The PDK used here is IHP SG13G2 with a modified .lib file: the timing, capacitance and power values were changed, while the .lef, .gds and wire RC files are unchanged. All results below are for the modified .lib, and differ from what the original PDK gives.

$ cat src/rtl/stopwatch_ctrl.sv
// Run/pause/clear sequencer for the 0.1 s BCD count channel, with tick prescaler and DONE blink.
// Latency: start/clear act at the sampling edge; run/done/count/disp_en are registered, tick is combinational.
// Backpressure: none; single-cycle pulses are consumed on the edge that samples them.
module stopwatch_ctrl #(
    parameter int         TICK_DIV    = 10_000_000,
    parameter logic [3:0] LIMIT_TEN   = 4'd3,
    parameter logic [3:0] LIMIT_UNIT  = 4'd0,
    parameter int         BLINK_TICKS = 5
) (
    input  logic       clk,
    input  logic       rst,
    input  logic       start_pulse,
    input  logic       clear_pulse,
    output logic       run,
    output logic       done,
    output logic       tick,
    output logic [3:0] count_ten,
    output logic [3:0] count_unit,
    output logic       disp_en
);

    localparam int PW = $clog2(TICK_DIV);
    localparam int BW = (BLINK_TICKS > 1) ? $clog2(BLINK_TICKS) : 1;
    localparam logic [PW-1:0] P_LAST = PW'(TICK_DIV - 1);
    localparam logic [BW-1:0] B_LAST = BW'(BLINK_TICKS - 1);

    localparam logic [1:0] S_IDLE  = 2'd0;
    localparam logic [1:0] S_RUN   = 2'd1;
    localparam logic [1:0] S_PAUSE = 2'd2;
    localparam logic [1:0] S_DONE  = 2'd3;

    logic [1:0]    r_state;
    logic [PW-1:0] r_presc;
    logic [BW-1:0] r_blink;
    logic [3:0]    r_ten;
    logic [3:0]    r_unit;
    logic          r_run;
    logic          r_done;
    logic          r_disp_en;

    logic          w_wrap;
    logic          w_tick;
    logic [PW-1:0] w_presc_nxt;
    logic [3:0]    w_inc_ten;
    logic [3:0]    w_inc_unit;
    logic          w_hit_limit;

    // Prescaler wrap decode and the BCD value the count would take on a tick.
    always_comb begin
        w_wrap      = (r_presc == P_LAST);
        w_tick      = (r_state == S_RUN) && w_wrap && !clear_pulse;
        w_presc_nxt = w_wrap ? '0 : r_presc + PW'(1);
        if (r_unit == 4'd9) begin
            w_inc_unit = 4'd0;
            w_inc_ten  = r_ten + 4'd1;
        end else begin
            w_inc_unit = r_unit + 4'd1;
            w_inc_ten  = r_ten;
        end
        w_hit_limit = ({w_inc_ten, w_inc_unit} == {LIMIT_TEN, LIMIT_UNIT});
    end

    // State machine, prescaler, count and blink; clear behaves exactly like reset.
    always_ff @(posedge clk) begin
        if (rst || clear_pulse) begin
            r_state   <= S_IDLE;
            r_presc   <= '0;
            r_blink   <= '0;
            r_ten     <= 4'd0;
            r_unit    <= 4'd0;
            r_run     <= 1'b0;
            r_done    <= 1'b0;
            r_disp_en <= 1'b1;
        end else begin
            case (r_state)
                S_IDLE: begin
                    if (start_pulse) begin
                        r_state <= S_RUN;
                        r_presc <= '0;
                        r_run   <= 1'b1;
                    end
                end
                S_RUN: begin
                    // Prescaler advances even on the pausing edge so run cycles
                    // before and after a pause add up to one full tick period.
                    r_presc <= w_presc_nxt;
                    if (w_tick) begin
                        r_ten  <= w_inc_ten;
                        r_unit <= w_inc_unit;
                    end
                    if (w_tick && w_hit_limit) begin
                        r_state <= S_DONE;
                        r_presc <= '0;
                        r_blink <= '0;
                        r_run   <= 1'b0;
                        r_done  <= 1'b1;
                    end else if (start_pulse) begin
                        r_state <= S_PAUSE;
                        r_run   <= 1'b0;
                    end
                end
                S_PAUSE: begin
                    if (start_pulse) begin
                        r_state <= S_RUN;
                        r_run   <= 1'b1;
                    end
                end
                S_DONE: begin
                    r_presc <= w_presc_nxt;
                    if (w_wrap) begin
                        if (r_blink == B_LAST) begin
                            r_blink   <= '0;
                            r_disp_en <= ~r_disp_en;
                        end else begin
                            r_blink <= r_blink + BW'(1);
                        end
                    end
                end
                default: begin
                    r_state <= S_IDLE;
                end
            endcase
        end
    end

    assign run        = r_run;
    assign done       = r_done;
    assign tick       = w_tick;
    assign count_ten  = r_ten;
    assign count_unit = r_unit;
    assign disp_en    = r_disp_en;

endmodule

$ cat config.mk
export PLATFORM = ihp-sg13g2
export DESIGN_NAME = stopwatch_ctrl
export DESIGN_NICKNAME = d
export VERILOG_FILES = /design/src/rtl/stopwatch_ctrl.sv
export SDC_FILE = /design/constraint.sdc
export NUM_CORES = 1
export LEC_CHECK = 0
export BUFFER_PORTS_ARGS = -buffer_cell sg13g2_buf_2
export CELL_PAD_IN_SITES_DETAIL_PLACEMENT = 1
export CELL_PAD_IN_SITES_GLOBAL_PLACEMENT = 1
export CORE_AREA = 17 17 127 130
export CTS_BUF_LIST = sg13g2_buf_8
export DETAILED_ROUTE_END_ITERATION = 16
export DIE_AREA = 0 0 144 147
export LIB_FILES = /design/modified/sg13g2_stdcell_typ_1p20V_25C.lib
export PLACE_DENSITY_LB_ADDON = 0.1
export SLEW_MARGIN = 20
export SYNTH_ARGS = -nofsm -noshare
export SYNTH_HDL_FRONTEND = slang
export SYNTH_SLANG_ARGS = --single-unit
$ cat constraint.sdc
create_clock -name clk -period 1.3 [get_ports clk]
set_input_delay 0.065 -clock clk [delete_from_list [all_inputs] [get_ports clk]]
set_output_delay 0.065 -clock clk [all_outputs]
set_load 0.03 [all_outputs]
$ cat ihp-sg13g2_excerpts/config.mk
# Excerpt of ihp-sg13g2/config.mk
# A value set with ?= is a default, which the design's own settings replace.
export DONT_USE_CELLS += \
sg13g2_lgcp_1 \
sg13g2_sighold \
sg13g2_slgcp_1 \
sg13g2_dfrbp_2
export MIN_ROUTING_LAYER    ?= Metal2
export MAX_ROUTING_LAYER    ?= Metal5
$ cat ihp-sg13g2_excerpts/tech.lef
# Excerpt of ihp-sg13g2/lef/sg13g2_tech.lef
LAYER Metal2
  TYPE ROUTING ;
  DIRECTION VERTICAL ;
  PITCH 0.48 ;
  WIDTH 0.20 ;
END Metal2
LAYER Metal3
  TYPE ROUTING ;
  DIRECTION HORIZONTAL ;
  PITCH 0.42 ;
  WIDTH 0.20 ;
END Metal3
LAYER Metal4
  TYPE ROUTING ;
  DIRECTION VERTICAL ;
  PITCH 0.48 ;
  WIDTH 0.20 ;
END Metal4
LAYER Metal5
  TYPE ROUTING ;
  DIRECTION HORIZONTAL ;
  PITCH 0.42 ;
  WIDTH 0.20 ;
END Metal5
# Excerpt of ihp-sg13g2/lef/sg13g2_stdcell.lef
SITE CoreSite
  CLASS CORE ;
  SIZE 0.48 BY 3.78 ;
END CoreSite
$ cat ihp-sg13g2_excerpts/setRC.tcl
# Excerpt of ihp-sg13g2/setRC.tcl
# kohm/um and pF/um, for estimates until the routed wires are extracted.
set_layer_rc -layer Metal2 -resistance 2.53519E-03 -capacitance 1.69121E-04
set_layer_rc -layer Metal3 -resistance 1.54329E-03 -capacitance 1.82832E-04
set_layer_rc -layer Metal4 -resistance 6.31424E-04 -capacitance 1.66454E-04
set_layer_rc -layer Metal5 -resistance 6.84051E-04 -capacitance 8.57431E-05
set_wire_rc -signal -resistance 2.07259E-03 -capacitance 1.73072E-04
set_wire_rc -clock -resistance 2.48603E-03 -capacitance 1.44812E-04
$ cat ihp-sg13g2_excerpts/modified/cells.lib
/* Modified .lib (not the original IHP SG13G2 values) */
/* Excerpt of the modified library that the flow read. Cells: for some kinds of gate, the type with
   the most instances after synthesis of run 1. Some cells of the worst setup path after layout of
   run 1 are included. Delay tables are given for some arcs of that path, cut to the rows and
   columns near its slews and loads. Where several tables fit an arc's edges, the slowest sets its
   delay; tables that set no delay on this path are left out. Further tables are examples, with
   their first few index points only. Other cells, attributes and tables are omitted. */
/* /design/modified/sg13g2_stdcell_typ_1p20V_25C.lib (modified) */
library (sg13g2_stdcell_typ_1p20V_25C) {
  delay_model : table_lookup;
  capacitive_load_unit (1,pf);
  leakage_power_unit : "1pW";
  time_unit : "1ns";
  voltage_unit : "1V";
  nom_voltage : 1.2;
  power_lut_template (POWER_7x7ds1) {
    variable_1 : input_transition_time;
    variable_2 : total_output_net_capacitance;
  }
  lu_table_template (TIMING_DELAY_7x7ds1) {
    variable_1 : input_net_transition;
    variable_2 : total_output_net_capacitance;
  }
  power_lut_template (passive_POWER_7x1ds1) {
    variable_1 : input_transition_time;
  }
  cell (sg13g2_a21oi_1) {
    area : 9.072;
    cell_leakage_power : 73.2653;
    pin (Y) {
      direction : "output";
      function : "!((A1*A2)+B1)";
      max_capacitance : 0.3;
      timing () {
        related_pin : "A1";
        timing_sense : negative_unate;
        timing_type : combinational;
        cell_rise (TIMING_DELAY_7x7ds1) {
          index_1 ("0.0186, 0.0966, 0.174");
          index_2 ("0.001, 0.0234, 0.039");
          values ( \
            "0.0394046, 0.150111, 0.225738", \
            "0.0610242, 0.177376, 0.25336", \
            "0.0728587, 0.2003, 0.27725" \
          );
        }
      }
    }
    pin (A1) {
      direction : "input";
      capacitance : 0.00274267;
    }
    pin (A2) {
      direction : "input";
      capacitance : 0.00277504;
    }
    pin (B1) {
      direction : "input";
      capacitance : 0.00261924;
    }
  }
  cell (sg13g2_and2_1) {
    area : 9.072;
    cell_leakage_power : 161.004;
    pin (X) {
      direction : "output";
      function : "(A*B)";
      max_capacitance : 0.3;
      timing () {
        related_pin : "A";
        timing_sense : positive_unate;
        timing_type : combinational;
        cell_rise (TIMING_DELAY_7x7ds1) {
          index_1 ("0.0186, 0.0966, 0.174");
          index_2 ("0.001, 0.0234");
          values ( \
            "0.0570158, 0.116171", \
            "0.084699, 0.144691", \
            "0.102865, 0.163568" \
          );
        }
      }
    }
    pin (A) {
      direction : "input";
      capacitance : 0.00236458;
    }
    pin (B) {
      direction : "input";
      capacitance : 0.00235859;
    }
  }
  cell (sg13g2_buf_1) {
    area : 7.2576;
    cell_leakage_power : 123.555;
    pin (X) {
      direction : "output";
      function : "A";
      max_capacitance : 0.3;
      timing () {
        related_pin : "A";
        timing_sense : positive_unate;
        timing_type : combinational;
        cell_rise (TIMING_DELAY_7x7ds1) {
          index_1 ("0.0186, 0.0966, 0.174");
          index_2 ("0.001, 0.0234, 0.039");
          values ( \
            "0.0243534, 0.0565044, 0.0778566", \
            "0.0406574, 0.0731217, 0.0945087", \
            "0.0508561, 0.0836817, 0.105028" \
          );
        }
      }
    }
    pin (A) {
      direction : "input";
      capacitance : 0.0028066;
    }
  }
  cell (sg13g2_dfrbpq_1) {
    area : 48.9888;
    cell_leakage_power : 296.099;
    pin (Q) {
      direction : "output";
      function : "IQ";
      max_capacitance : 0.3;
      timing () {
        related_pin : "CLK";
        timing_sense : non_unate;
        timing_type : rising_edge;
        cell_rise (TIMING_DELAY_7x7ds1) {
          index_1 ("0.0186, 0.0966, 0.174");
          index_2 ("0.001, 0.0234, 0.039");
          values ( \
            "0.0765929, 0.108562, 0.129787", \
            "0.0950027, 0.127254, 0.148536", \
            "0.10758, 0.139772, 0.161049" \
          );
        }
      }
    }
    pin (CLK) {
      direction : "input";
      capacitance : 0.00293586;
      internal_power () {
        rise_power (passive_POWER_7x1ds1) {
          index_1 ("0.0186, 0.0966");
          values ( \
            "0.0122619, 0.0118332" \
          );
        }
      }
    }
    pin (D) {
      direction : "input";
      capacitance : 0.0015048;
    }
    pin (RESET_B) {
      direction : "input";
      capacitance : 0.00539186;
    }
    ff (IQ,IQN) {
      clear : "RESET_B'";
      clocked_on : "CLK";
      next_state : "D";
    }
  }
  cell (sg13g2_inv_1) {
    area : 5.4432;
    cell_leakage_power : 39.692;
    pin (Y) {
      direction : "output";
      function : "!(A)";
      max_capacitance : 0.3;
      timing () {
        related_pin : "A";
        timing_sense : negative_unate;
        timing_type : combinational;
        cell_rise (TIMING_DELAY_7x7ds1) {
          index_1 ("0.0186, 0.0966");
          index_2 ("0.001, 0.0234");
          values ( \
            "0.0102824, 0.0424484", \
            "0.0199167, 0.0636895" \
          );
        }
      }
    }
    pin (A) {
      direction : "input";
      capacitance : 0.0029248;
    }
  }
  cell (sg13g2_mux2_1) {
    area : 18.144;
    cell_leakage_power : 150.267;
    pin (X) {
      direction : "output";
      function : "(!S*A0)+(S*A1)";
      max_capacitance : 0.3;
      timing () {
        related_pin : "S";
        timing_sense : negative_unate;
        timing_type : combinational;
        when : "(A0 * !A1)";
        cell_fall (TIMING_DELAY_7x7ds1) {
          index_1 ("0.174, 0.3294");
          index_2 ("0.001, 0.0234");
          values ( \
            "0.173939, 0.233238", \
            "0.201404, 0.260787" \
          );
        }
      }
    }
    pin (A0) {
      direction : "input";
      capacitance : 0.00322544;
    }
    pin (A1) {
      direction : "input";
      capacitance : 0.00334615;
    }
    pin (S) {
      direction : "input";
      capacitance : 0.00585836;
    }
  }
  cell (sg13g2_nand3_1) {
    area : 9.072;
    cell_leakage_power : 101.134;
    pin (Y) {
      direction : "output";
      function : "!(A*B*C)";
      max_capacitance : 0.3;
      internal_power () {
        related_pin : "C";
        rise_power (POWER_7x7ds1) {
          index_1 ("0.0186, 0.0966, 0.174");
          index_2 ("0.001, 0.0234");
          values ( \
            "0.00291046, 0.00292521", \
            "0.00264773, 0.00279318", \
            "0.00272184, 0.00272338" \
          );
        }
      }
    }
    pin (A) {
      direction : "input";
      capacitance : 0.00267819;
    }
    pin (B) {
      direction : "input";
      capacitance : 0.00279883;
    }
    pin (C) {
      direction : "input";
      capacitance : 0.00277063;
    }
  }
  cell (sg13g2_nand4_1) {
    area : 10.8864;
    pin (Y) {
      direction : "output";
      function : "!(A*B*C*D)";
      max_capacitance : 0.3;
      timing () {
        related_pin : "A";
        timing_sense : negative_unate;
        timing_type : combinational;
        cell_fall (TIMING_DELAY_7x7ds1) {
          index_1 ("0.0186, 0.0966");
          index_2 ("0.001, 0.0234, 0.039, 0.0648");
          values ( \
            "0.0297139, 0.122829, 0.186532, 0.291711", \
            "0.0433076, 0.140141, 0.204082, 0.309515" \
          );
        }
      }
    }
    pin (A) {
      direction : "input";
      capacitance : 0.00267006;
    }
    pin (B) {
      direction : "input";
      capacitance : 0.00279962;
    }
    pin (C) {
      direction : "input";
      capacitance : 0.00281704;
    }
    pin (D) {
      direction : "input";
      capacitance : 0.00278939;
    }
  }
  cell (sg13g2_nor2_1) {
    area : 7.2576;
    cell_leakage_power : 52.2418;
    pin (Y) {
      direction : "output";
      function : "!(A+B)";
      max_capacitance : 0.3;
    }
    pin (A) {
      direction : "input";
      capacitance : 0.00380085;
    }
    pin (B) {
      direction : "input";
      capacitance : 0.00364882;
    }
  }
  cell (sg13g2_nor4_1) {
    area : 10.8864;
    pin (Y) {
      direction : "output";
      function : "!(A+B+C+D)";
      max_capacitance : 0.3;
      timing () {
        related_pin : "A";
        timing_sense : negative_unate;
        timing_type : combinational;
        cell_rise (TIMING_DELAY_7x7ds1) {
          index_1 ("0.0186, 0.0966, 0.174");
          index_2 ("0.001, 0.0234, 0.039");
          values ( \
            "0.0718394, 0.237213, 0.350901", \
            "0.0875198, 0.253377, 0.367353", \
            "0.0979674, 0.265349, 0.37955" \
          );
        }
      }
    }
    pin (A) {
      direction : "input";
      capacitance : 0.00373344;
    }
    pin (B) {
      direction : "input";
      capacitance : 0.00375375;
    }
    pin (C) {
      direction : "input";
      capacitance : 0.00371541;
    }
    pin (D) {
      direction : "input";
      capacitance : 0.00354074;
    }
  }
  cell (sg13g2_o21ai_1) {
    area : 9.072;
    cell_leakage_power : 149.435;
    pin (Y) {
      direction : "output";
      function : "!((A1+A2)*B1)";
      max_capacitance : 0.3;
      timing () {
        related_pin : "A1";
        timing_sense : negative_unate;
        timing_type : combinational;
        cell_rise (TIMING_DELAY_7x7ds1) {
          index_1 ("0.0186, 0.0966, 0.174");
          index_2 ("0.001, 0.0234, 0.039");
          values ( \
            "0.0380997, 0.127467, 0.188661", \
            "0.0543485, 0.145938, 0.207293", \
            "0.0649139, 0.161746, 0.223325" \
          );
        }
      }
      internal_power () {
        related_pin : "B1";
        rise_power (POWER_7x7ds1) {
          index_1 ("0.0186, 0.0966");
          index_2 ("0.001, 0.0234");
          values ( \
            "0.0024166, 0.00314943", \
            "0.00219775, 0.00281263" \
          );
        }
      }
    }
    pin (A1) {
      direction : "input";
      capacitance : 0.00354013;
    }
    pin (A2) {
      direction : "input";
      capacitance : 0.00350763;
    }
    pin (B1) {
      direction : "input";
      capacitance : 0.00337011;
    }
  }
  cell (sg13g2_or2_2) {
    area : 10.8864;
    pin (X) {
      direction : "output";
      function : "(A+B)";
      max_capacitance : 0.6;
      timing () {
        related_pin : "A";
        timing_sense : positive_unate;
        timing_type : combinational;
        cell_fall (TIMING_DELAY_7x7ds1) {
          index_1 ("0.174, 0.3294, 0.6408");
          index_2 ("0.001, 0.0468");
          values ( \
            "0.13818, 0.201419", \
            "0.167651, 0.233759", \
            "0.210853, 0.282145" \
          );
        }
      }
    }
    pin (A) {
      direction : "input";
      capacitance : 0.00218592;
    }
    pin (B) {
      direction : "input";
      capacitance : 0.00203243;
    }
  }
  cell (sg13g2_or3_1) {
    area : 12.7008;
    cell_leakage_power : 129.238;
    pin (X) {
      direction : "output";
      function : "(A+B+C)";
      max_capacitance : 0.3;
    }
    pin (A) {
      direction : "input";
      capacitance : 0.00230886;
    }
    pin (B) {
      direction : "input";
      capacitance : 0.00224959;
    }
    pin (C) {
      direction : "input";
      capacitance : 0.00213874;
    }
  }
  cell (sg13g2_tiehi) {
    area : 7.2576;
    cell_leakage_power : 60.9694;
    pin (L_HI) {
      direction : "output";
      function : "1";
    }
  }
  cell (sg13g2_xnor2_1) {
    area : 14.5152;
    cell_leakage_power : 105.174;
    pin (Y) {
      direction : "output";
      function : "!(A^B)";
      max_capacitance : 0.3;
      timing () {
        related_pin : "A";
        timing_sense : non_unate;
        timing_type : combinational;
        cell_rise (TIMING_DELAY_7x7ds1) {
          index_1 ("0.0186, 0.0966, 0.174");
          index_2 ("0.001, 0.0234, 0.039");
          values ( \
            "0.0364454, 0.124898, 0.185152", \
            "0.0548983, 0.146451, 0.206949", \
            "0.0663616, 0.165066, 0.226087" \
          );
        }
      }
    }
    pin (A) {
      direction : "input";
      capacitance : 0.00702724;
    }
    pin (B) {
      direction : "input";
      capacitance : 0.00636039;
    }
  }
}
# results with the modified .lib
* The excerpt's cells in the synthesized netlist of run 1
** Instances and area
- dfrbpq_1 :: number 40, area of all instances 1959.6 um^2
- nand3_1 :: number 28, area of all instances 254.0 um^2
- o21ai_1 :: number 27, area of all instances 244.9 um^2
- nor2_1 :: number 26, area of all instances 188.7 um^2
- nand4_1 :: number 19, area of all instances 206.8 um^2
- a21oi_1 :: number 18, area of all instances 163.3 um^2
- inv_1 :: number 16, area of all instances 87.1 um^2
- and2_1 :: number 13, area of all instances 117.9 um^2
- buf_1 :: number 11, area of all instances 79.8 um^2
- nor4_1 :: number 10, area of all instances 108.9 um^2
- xnor2_1 :: number 7, area of all instances 101.6 um^2
- mux2_1 :: number 6, area of all instances 108.9 um^2
- or3_1 :: number 4, area of all instances 50.8 um^2
- or2_2 :: number 1, area of all instances 10.9 um^2
- tiehi :: number 1, area of all instances 7.3 um^2
- types not in the excerpt (17) :: number 92, area of all instances 939.4 um^2
- total :: number 319, area of all instances 4629.9 um^2

* Cell delays on the worst setup path of the routed design of run 1
With extracted wires. A load is pins plus wire; the timer also models wire resistance, so a delay can differ from the table's value at that load.
** Launch
- Kind :: reg-to-reg
- Clock arrival at the launching flip-flop :: 0.0815 ns
** Arcs
- dfrbpq_1 :: arc CLK -> Q, edge in and out rise -> rise, wire delay to the input 0.0000 ns, slew at the input 0.0124 ns, fanout 6, load capacitance 0.0272 pF, cell delay 0.1121 ns, output arrival 0.1936 ns
- nand4_1 :: arc A -> Y, edge in and out rise -> fall, wire delay to the input 0.0002 ns, slew at the input 0.0568 ns, fanout 7, load capacitance 0.0374 pF, cell delay 0.1883 ns, output arrival 0.3821 ns
- or2_2 :: arc A -> X, edge in and out fall -> fall, wire delay to the input 0.0003 ns, slew at the input 0.2216 ns, fanout 2, load capacitance 0.0124 pF, cell delay 0.1632 ns, output arrival 0.5456 ns
- nor4_1 :: arc A -> Y, edge in and out fall -> rise, wire delay to the input 0.0001 ns, slew at the input 0.0387 ns, fanout 3, load capacitance 0.0162 pF, cell delay 0.1881 ns, output arrival 0.7339 ns
- mux2_1 :: arc S -> X, edge in and out rise -> fall, wire delay to the input 0.0003 ns, slew at the input 0.1974 ns, fanout 1, load capacitance 0.0035 pF, cell delay 0.1846 ns, output arrival 0.9187 ns
- a21oi_1 :: arc A1 -> Y, edge in and out fall -> rise, wire delay to the input 0.0000 ns, slew at the input 0.0326 ns, fanout 1, load capacitance 0.0020 pF, cell delay 0.0483 ns, output arrival 0.9670 ns
** At the end point
- Arrival :: 0.9670 ns
- Data required time :: 1.3228 ns
- Setup slack :: 0.3557 ns

# results with the modified .lib
==> out/qor.csv, run 1 <==
stage,metric,value,unit
drt,drt_drc_violations_left,0,
grt,grt_first_pass_wirelength,15360,um
flow_run,max_cap_viol_count,0,
power_and_ir_drop,vdd_drop_max,4.299,mV
worst_setup_path,worstRegToRegCells,5,
worst_setup_path,critical_path_class,reg2reg,
logic_synthesis,share_of_the_synthesized_area_in_the_top_cell_type,42.32,%
drt,drt_first_iter_violations,101,
logic_synthesis,syn_area,4630,um^2
drt,ant_nets,0,
finish,final_util,44.15,%
floorplan,tapCellCount,0,
power_and_ir_drop,power_per_cell_area,541.7,nW/um^2
sta,final.period_utilization,72.64,%
drt,detail_route.first_pass.iterations,4,
floorplan,floorplan.die.width,144,um
clock_tree,cts_inserted_buffers,9,
min_path,min_from,start_pulse,
finish,num-nets-final,396,
min_path,hold_class,in2reg,
sta,report.final.hold_viol_count,0,
drt,routed-wl-metal4,92,um
worst_setup_path,reg_to_reg_startpoint,r_presc[0]$_SDFFE_PP0P_,
sta,period_minus_slack,0.9443,ns
placed_design,number_of_i_o_port_buffers,15,
logic_synthesis,post_synthesis_register_bit_count,40,
logic_synthesis,number_of_warnings_printed_during_yosys_synthesis,1,
worst_setup_path,crit_path_max_fanout,7,
drt,wl,9136,um
finish,post_route_cells_drive_above_1_share,7.179,%
drt,via_per_inst,6.082,
min_path,min_delay_worst_endpoint,r_state[1]$_SDFFE_PP0P_,
floorplan,die_area,21170,um^2
logic_synthesis,synth-seq-area-share,42.32,%
clock_tree,cts-resized-gates,0,
sta,grt_setup_unrepaired,false,
min_path,hold_depth,3,
floorplan,fp-row-count,29,
placed_design,dpl_hpwl,7027,um
clock_tree,clockRootBuffer,buf_8,
clock_tree,insertion_delay,0.08,ns
sta,slew_headroom,91.16,%
drt,drt-wirelength-per-cell,23.43,um
power_and_ir_drop,power.total,2.869,mW
logic_synthesis,ys_top_cells_by_area,"dfrbpq_1 (42%), nand3_1 (5.5%), o21ai_1 (5.3%)",
clock_tree,cts.reportedPaths.clkPinSlew,0.01,ns
placed_design,globalplace.congestion,0.4649,
worst_setup_path,critPathArrivalTime,0.97,ns
grt,remaining_global_route_overflow,0,
logic_synthesis,synth_cell_type_count,32,
clock_tree,cts-hold-fix-buffers,0,
logic_synthesis,synthesis.area_per_instance,14.52,um^2
floorplan,coreArea,12000,um^2
placed_design,detailedPlace.worstSlack,0.3249,ns
finish,finish.instance_area,5296,um^2
power_and_ir_drop,cellLeakagePower,402.5,nW
worst_setup_path,worstSetupStartpointType,register,
logic_synthesis,yosys_most_used_dff,dfrbpq_1,
sta,totalNegativeSetupSlack,0,ns
grt,grt.total_usage,6.269,%
worst_setup_path,critPathRequiredTime,1.32,ns
worst_setup_path,r2r_slack,0.36,ns
sta,setup_viol_count_final,0,
floorplan,start_util,38.60,%
status,outcome,completed,
placed_design,placed_cell_area,5084,um^2
sta,max_clock_freq,1.059,GHz
sta,finalMaxSlewViolations,0,
finish,area_delta_synth_final,14.38,%
clock_tree,cts_tree,done,
grt,antenna_found_initial,0,
sta,drv_fanout,0,
clock_tree,tritoncts_num_sinks,40,
floorplan,num_io_pins,16,
sta,fin_worst_hold_slack,0.09341,ns
clock_tree,clock_tree.htree_level_count,3,
sta,worst-slew-pin-transition,0.2216,ns
sta,setup_slack_after_layout,0.3557,ns
finish,post_layout_nonfiller_instances,390,
logic_synthesis,post-synth-top-area-cell,dfrbpq_1,
finish,antennaDiodeCount,0,
worst_setup_path,worstReg2RegEnd,count_unit[3]$_SDFFE_PP0P_,
placed_design,place_inst,381,
drt,vias,2372,
logic_synthesis,synthesis.instances,319,
sta,timing.clock.skew,0.001735,ns
clock_tree,clock_tree.buffer_depth,2,
drt,wire_length_on_metal2,4702,um
floorplan,chipHeight,147,um
worst_setup_path,setup.worst_path.end_class,register,
grt,maximum_number_of_pins_on_one_net_before_global_route_repair,9,
clock_tree,postCtsSetupRepairBufs,0,
drt,route.metal3.wl,4341,um
grt,grt_pass1_vias,2547,
[placed cells by master (no fill, tap or decap), types with 10 or more instances in the layout]
cell / instances
a21oi_1: 18
inv_1: 16
nand3_1: 28
nand2_1: 21
buf_1: 23
buf_2: 15
and2_1: 13
nor4_1: 10
nand4_1: 19
nor2b_1: 14
nor2_1: 26
dfrbpq_1: 40
a22oi_1: 12
tiehi: 40
o21ai_1: 27
[cells by family after synthesis]
family,synth area share (%)
flops,42.32
compound gates,12.18
buf+inv,4.742
mux,2.351
simple gates,35.43
other cells,0.1568
xor+xnor,2.822
[routing by layer]
| metal | vias up | track usage (%) | part of all wire (%) |
|---|---|---|---|
| Metal3 | 28 | 10.42 | 48 |
| Metal2 | 1071 | 15.28 | 51 |
| Metal1 | 1273 | - | - |
| Metal4 | 0 | 0 | 1.0 |
| Metal5 | - | 0 | 0 |
[state kept, by name (all words and copies together), names as in the netlist]
name,flops
r_state,2
done,1
run,1
r_presc,24
count_unit,4
disp_en,1
r_blink,3
count_ten,4
[critical path, stage by stage, from the launching register on]
cell and delay, ns:
dfrbpq_1 0.11, nand4_1 0.19, or2_2 0.16, nor4_1 0.19, mux2_1 0.18, a21oi_1 0.05
[Yosys cell counts (2+ instances only)]
library cell and n:
and2_1 13, and3_1 5, xor2_1 2, nor2_1 26
mux2_1 6, nand4_1 19, xnor2_1 7, a22oi_1 12
nand2b_1 6, a21oi_1 18, buf_4 3, dfrbpq_1 40
nand3_1 28, nor4_1 10, buf_1 11, nor2b_1 14
nand3b_1 9, o21ai_1 27, or3_1 4, nor3_1 9
or2_1 3, a21o_1 2, inv_1 16, nand2_1 21
[worst max path at each step]
stage / from / endpoint / slack (ns)
2_1_floorplan: r_presc[2]$_SDFFE_PP0P_ / count_unit[3]$_SDFFE_PP0P_ / 0.57
3_3_place_gp: r_presc[0]$_SDFFE_PP0P_ / count_unit[3]$_SDFFE_PP0P_ / 0.36
3_5_place_dp: r_presc[0]$_SDFFE_PP0P_ / count_unit[3]$_SDFFE_PP0P_ / 0.32
4_1_cts: r_presc[0]$_SDFFE_PP0P_ / count_unit[3]$_SDFFE_PP0P_ / 0.33
5_1_grt: r_presc[0]$_SDFFE_PP0P_ / count_unit[3]$_SDFFE_PP0P_ / 0.27
6_report: r_presc[0]$_SDFFE_PP0P_ / count_unit[3]$_SDFFE_PP0P_ / 0.36
[cell type report]
type                       count  area (um^2)
fill                         889         6701
clock buffer                   9        212.3
timing repair buffer          38        303.0
sequential                    40         1960
tie                           40        290.3
multi-input combinational    247         2444
inverter                      16        87.09
[where the power goes]
group | internal (mW) | switching [mW]
registers | 1.87 | 0.00974
logic | 0.0279 | 0.0601
clock network | 0.532 | 0.367
Note: power is estimated with default switching activity, not from simulation.
==> run 2, diff against run 1 <==
- ABC_AREA: not set -> 1
- CORE_AREA: 17 17 127 130 -> 17 17 124 127
- DIE_AREA: 0 0 144 147 -> 0 0 141 144
- clock period: 1.3 -> 0.8 ns (I/O delays scaled with it)
# results with the modified .lib
==> run 2 against run 1 <==
The run now ends with setup timing unresolved. Synthesized area shrank 5.6%. First-iteration DRC count shrank 18%. Sequential share of layout area shrank 1.3 points. Synthesized cell count grew 8.8%. Final cell count grew 18%. Non-clock buffer count grew 36. Core utilization grew 4.5 points. Sequential cell count is the same. Combinational power grew 54%. Clock skew is essentially flat. Largest cell class is now flip-flops and latches. Highest routed layer unchanged.
==> out/qor.csv, run 2 <==
stage,metric,value,unit,change
worst_setup_path,r2r_slack,-0.007,ns,-0.36 ns
clock_tree,cts-hold-fix-buffers,0,,unchanged
finish,largest-register,r_presc,,
worst_setup_path,worstSetupStartpointType,register,,
worst_setup_path,crit_path_max_fanout,4,,-3
logic_synthesis,number_of_warnings_printed_during_yosys_synthesis,1,,unchanged
grt,global_route.usage.metal2,15.43,%,+0.15 points
logic_synthesis,synth_commonest_cells,"inv_1 (87), nand2_1 (79), o21ai_1 (42), dfrbpq_1 (40), nand3_1 (37)",,
power_and_ir_drop,vdd_drop_max,8.676,mV,+100%
sta,worst-slew-pin-transition,0.09438,ns,-0.1272 ns
drt,drt_first_iter_violations,83,,-18%
grt,grt_first_pass_wirelength,14290,um,-7.0%
logic_synthesis,synth_cell_type_count,24,,-25%
placed_design,globalplace.congestion,0.4474,,-3.8%
finish,area_delta_synth_final,25.48,%,
grt,maximum_number_of_pins_on_one_net_before_global_route_repair,9,,unchanged
drt,via_per_inst,5.004,,-18%
logic_synthesis,share_of_the_synthesized_area_in_the_top_cell_type,44.81,%,+2.5 points
logic_synthesis,synthMostInstantiatedCell,inv_1,,
clock_tree,clockRootBuffer,buf_8,,
worst_setup_path,setup.worst_path.end_class,register,,
drt,wl,8536,um,-6.6%
grt,antenna_found_initial,0,,unchanged
clock_tree,insertion_delay,0.08,ns,about the same
worst_setup_path,critPathRequiredTime,0.83,ns,-0.49 ns
power_and_ir_drop,cellLeakagePower,336.6,nW,-16%
logic_synthesis,synthesis.area_per_instance,12.60,um^2,-13%
finish,finish.instance_area,5487,um^2,+3.6%
floorplan,floorplan.die.width,141,um,-2.1%
grt,grt.total_usage,6.064,%,-0.20 points
clock_tree,cts_inserted_buffers,9,,unchanged
clock_tree,tritoncts_num_sinks,40,,unchanged
clock_tree,cts_tree,done,,
sta,finalMaxSlewViolations,0,,unchanged
sta,period_minus_slack,0.8075,ns,-0.1368 ns
grt,global_route.usage.metal3,9.408,%,-1.0 points
placed_design,placed_cell_area,5019,um^2,-1.3%
clock_tree,cts.reportedPaths.clkPinSlew,0.01,ns,about the same
finish,antennaDiodeCount,0,,unchanged
finish,post_route_cells_drive_above_1_share,12.77,%,+5.6 points
logic_synthesis,syn_area,4373,um^2,-5.6%
finish,num-nets-final,468,,+18%
sta,final.period_utilization,100.9,%,+28 points
clock_tree,clock_tree.htree_level_count,3,,unchanged
finish,largest_register_ff_count,24,,unchanged
status,outcome,"complete, but fails checks",,
finish,final_common_cell,inv_1,,
logic_synthesis,post_synthesis_register_bit_count,40,,unchanged
sta,timing.clock.skew,0.001455,ns,-0.0002799 ns
sta,setup_slack_after_layout,-0.007469,ns,-0.3632 ns
sta,grt_setup_unrepaired,true,,
finish,layout_common_cells,"inv_1 (83), nand2_1 (72), buf_1 (49), o21ai_1 (42), tiehi (40)",,
placed_design,detailedPlace.worstSlack,-0.02522,ns,-0.3501 ns
floorplan,coreArea,11280,um^2,-6.0%
drt,detail_route.first_pass.iterations,4,,unchanged
logic_synthesis,ys_top_cells_by_area,"dfrbpq_1 (45%), nand2_1 (13%), inv_1 (11%)",,
drt,ant_nets,0,,unchanged
sta,slew_headroom,96.24,%,+5.1 points
clock_tree,clock_tree.buffer_depth,2,,unchanged
power_and_ir_drop,power_per_cell_area,835.1,nW/um^2,+54%
flow_run,max_cap_viol_count,0,,unchanged
sta,max_clock_freq,1.238,GHz,+17%
logic_synthesis,post-synth-top-area-cell,dfrbpq_1,,
grt,grt_pass1_vias,2520,,-1.1%
floorplan,tapCellCount,0,,unchanged
sta,drv_fanout,0,,unchanged
sta,report.final.hold_viol_count,0,,unchanged
floorplan,die_area,20300,um^2,-4.1%
placed_design,dpl_hpwl,6453,um,-8.2%
worst_setup_path,critPathArrivalTime,0.83,ns,-0.14 ns
logic_synthesis,synth-seq-area-share,44.81,%,+2.5 points
sta,setup_viol_count_final,5,,+5
logic_synthesis,synthesis.instances,347,,+8.8%
placed_design,number_of_i_o_port_buffers,15,,unchanged
status,failed_checks,setup timing,,
floorplan,chipHeight,144,um,-2.0%
grt,global_route.usage.metal4,0,%,unchanged
finish,nFillCells,877,,-1.3%
drt,drt-wirelength-per-cell,18.48,um,-21%
floorplan,num_io_pins,16,,unchanged
grt,remaining_global_route_overflow,0,,unchanged
floorplan,start_util,38.77,%,+0.17 points
grt,grt_most_used_layer,Metal2,,
min_path,hold_class,in2reg,,
logic_synthesis,yosys_most_used_dff,dfrbpq_1,,
sta,totalNegativeSetupSlack,-0.02191,ns,-0.02191 ns
drt,vias,2312,,-2.5%
drt,drt_drc_violations_left,0,,unchanged
floorplan,fp-row-count,28,,-3.4%
worst_setup_path,critical_path_class,reg2reg,,
-- run 2: cell families after synthesis --
logic type,after synthesis,share of synthesized area (%)
simple gates,154,29.50
buf+inv,95,12.49
other cells,1,0.1660
flops,40,44.81
compound gates,50,10.71
xor+xnor,7,2.324
-- run 2: where the power goes --
part / internal, mW / switching (mW)
registers: 3.02 / 0.00433
clock network: 0.864 / 0.557
logic: 0.0367 / 0.0990
-- run 2: routing by layer --
metal	share of wire, %	routed length (um)
Metal2	59	5021
Metal3	40	3444
Metal4	0.83	71
Metal5	0	0
-- run 2: area by class of cell --
class	count	area [um^2]	share of cell area (%)
sequential	40	1961	35.75
multi-input combinational	211	1914	34.89
timing repair buffer	74	616.9	11.24
inverter	88	491.7	8.962
tie	40	290.3	5.291
clock buffer	9	212.3	3.869
-- run 2: path summary, 6_finish.rpt --
kind / start / endpoint / cells past startpoint
worst max register to register: r_presc[0]$_SDFFE_PP0P_ / r_state[1]$_SDFFE_PP0P_ / 18
worst min-delay path: rst / count_unit[0]$_SDFFE_PP0P_ / 4
worst max-delay path: r_presc[0]$_SDFFE_PP0P_ / r_state[1]$_SDFFE_PP0P_ / 18
worst min register to register: disp_en$_SDFFE_PP1P_ / disp_en$_SDFFE_PP1P_ / 1
-- run 2: critical path, stage by stage (launching register included) --
cell	delay, ns
dfrbpq_1	0.09
nand3_1	0.07
nor2b_2	0.04
nand4_1	0.05
buf_2	0.05
buf_1	0.04
buf_8	0.03
inv_2	0.02
nand2_2	0.03
inv_2	0.02
nand2_2	0.03
inv_4	0.01
nand2_2	0.03
nor3_2	0.07
inv_2	0.03
nand2_2	0.02
nand2b_1	0.04
a21o_1	0.09
inv_1	0.01
-- run 2: timing repair --
action	CTS	global route
gates resized for setup	4	21
setup buffers	22	8
setup endpoints to repair	7	22
pin swaps	4	6
-- run 2: stage by stage --
step	utilization (%)	power, mW	hold WS (ns)	std cells
after floorplan	-	3.125	0.1374	386
after global placement	44.50	3.168	0.1377	432
after detailed placement	44.50	3.169	0.1411	432
after CTS	47.92	4.632	0.09414	462
after global routing	48.65	4.745	0.1059	462
final	48.65	4.582	0.09509	462
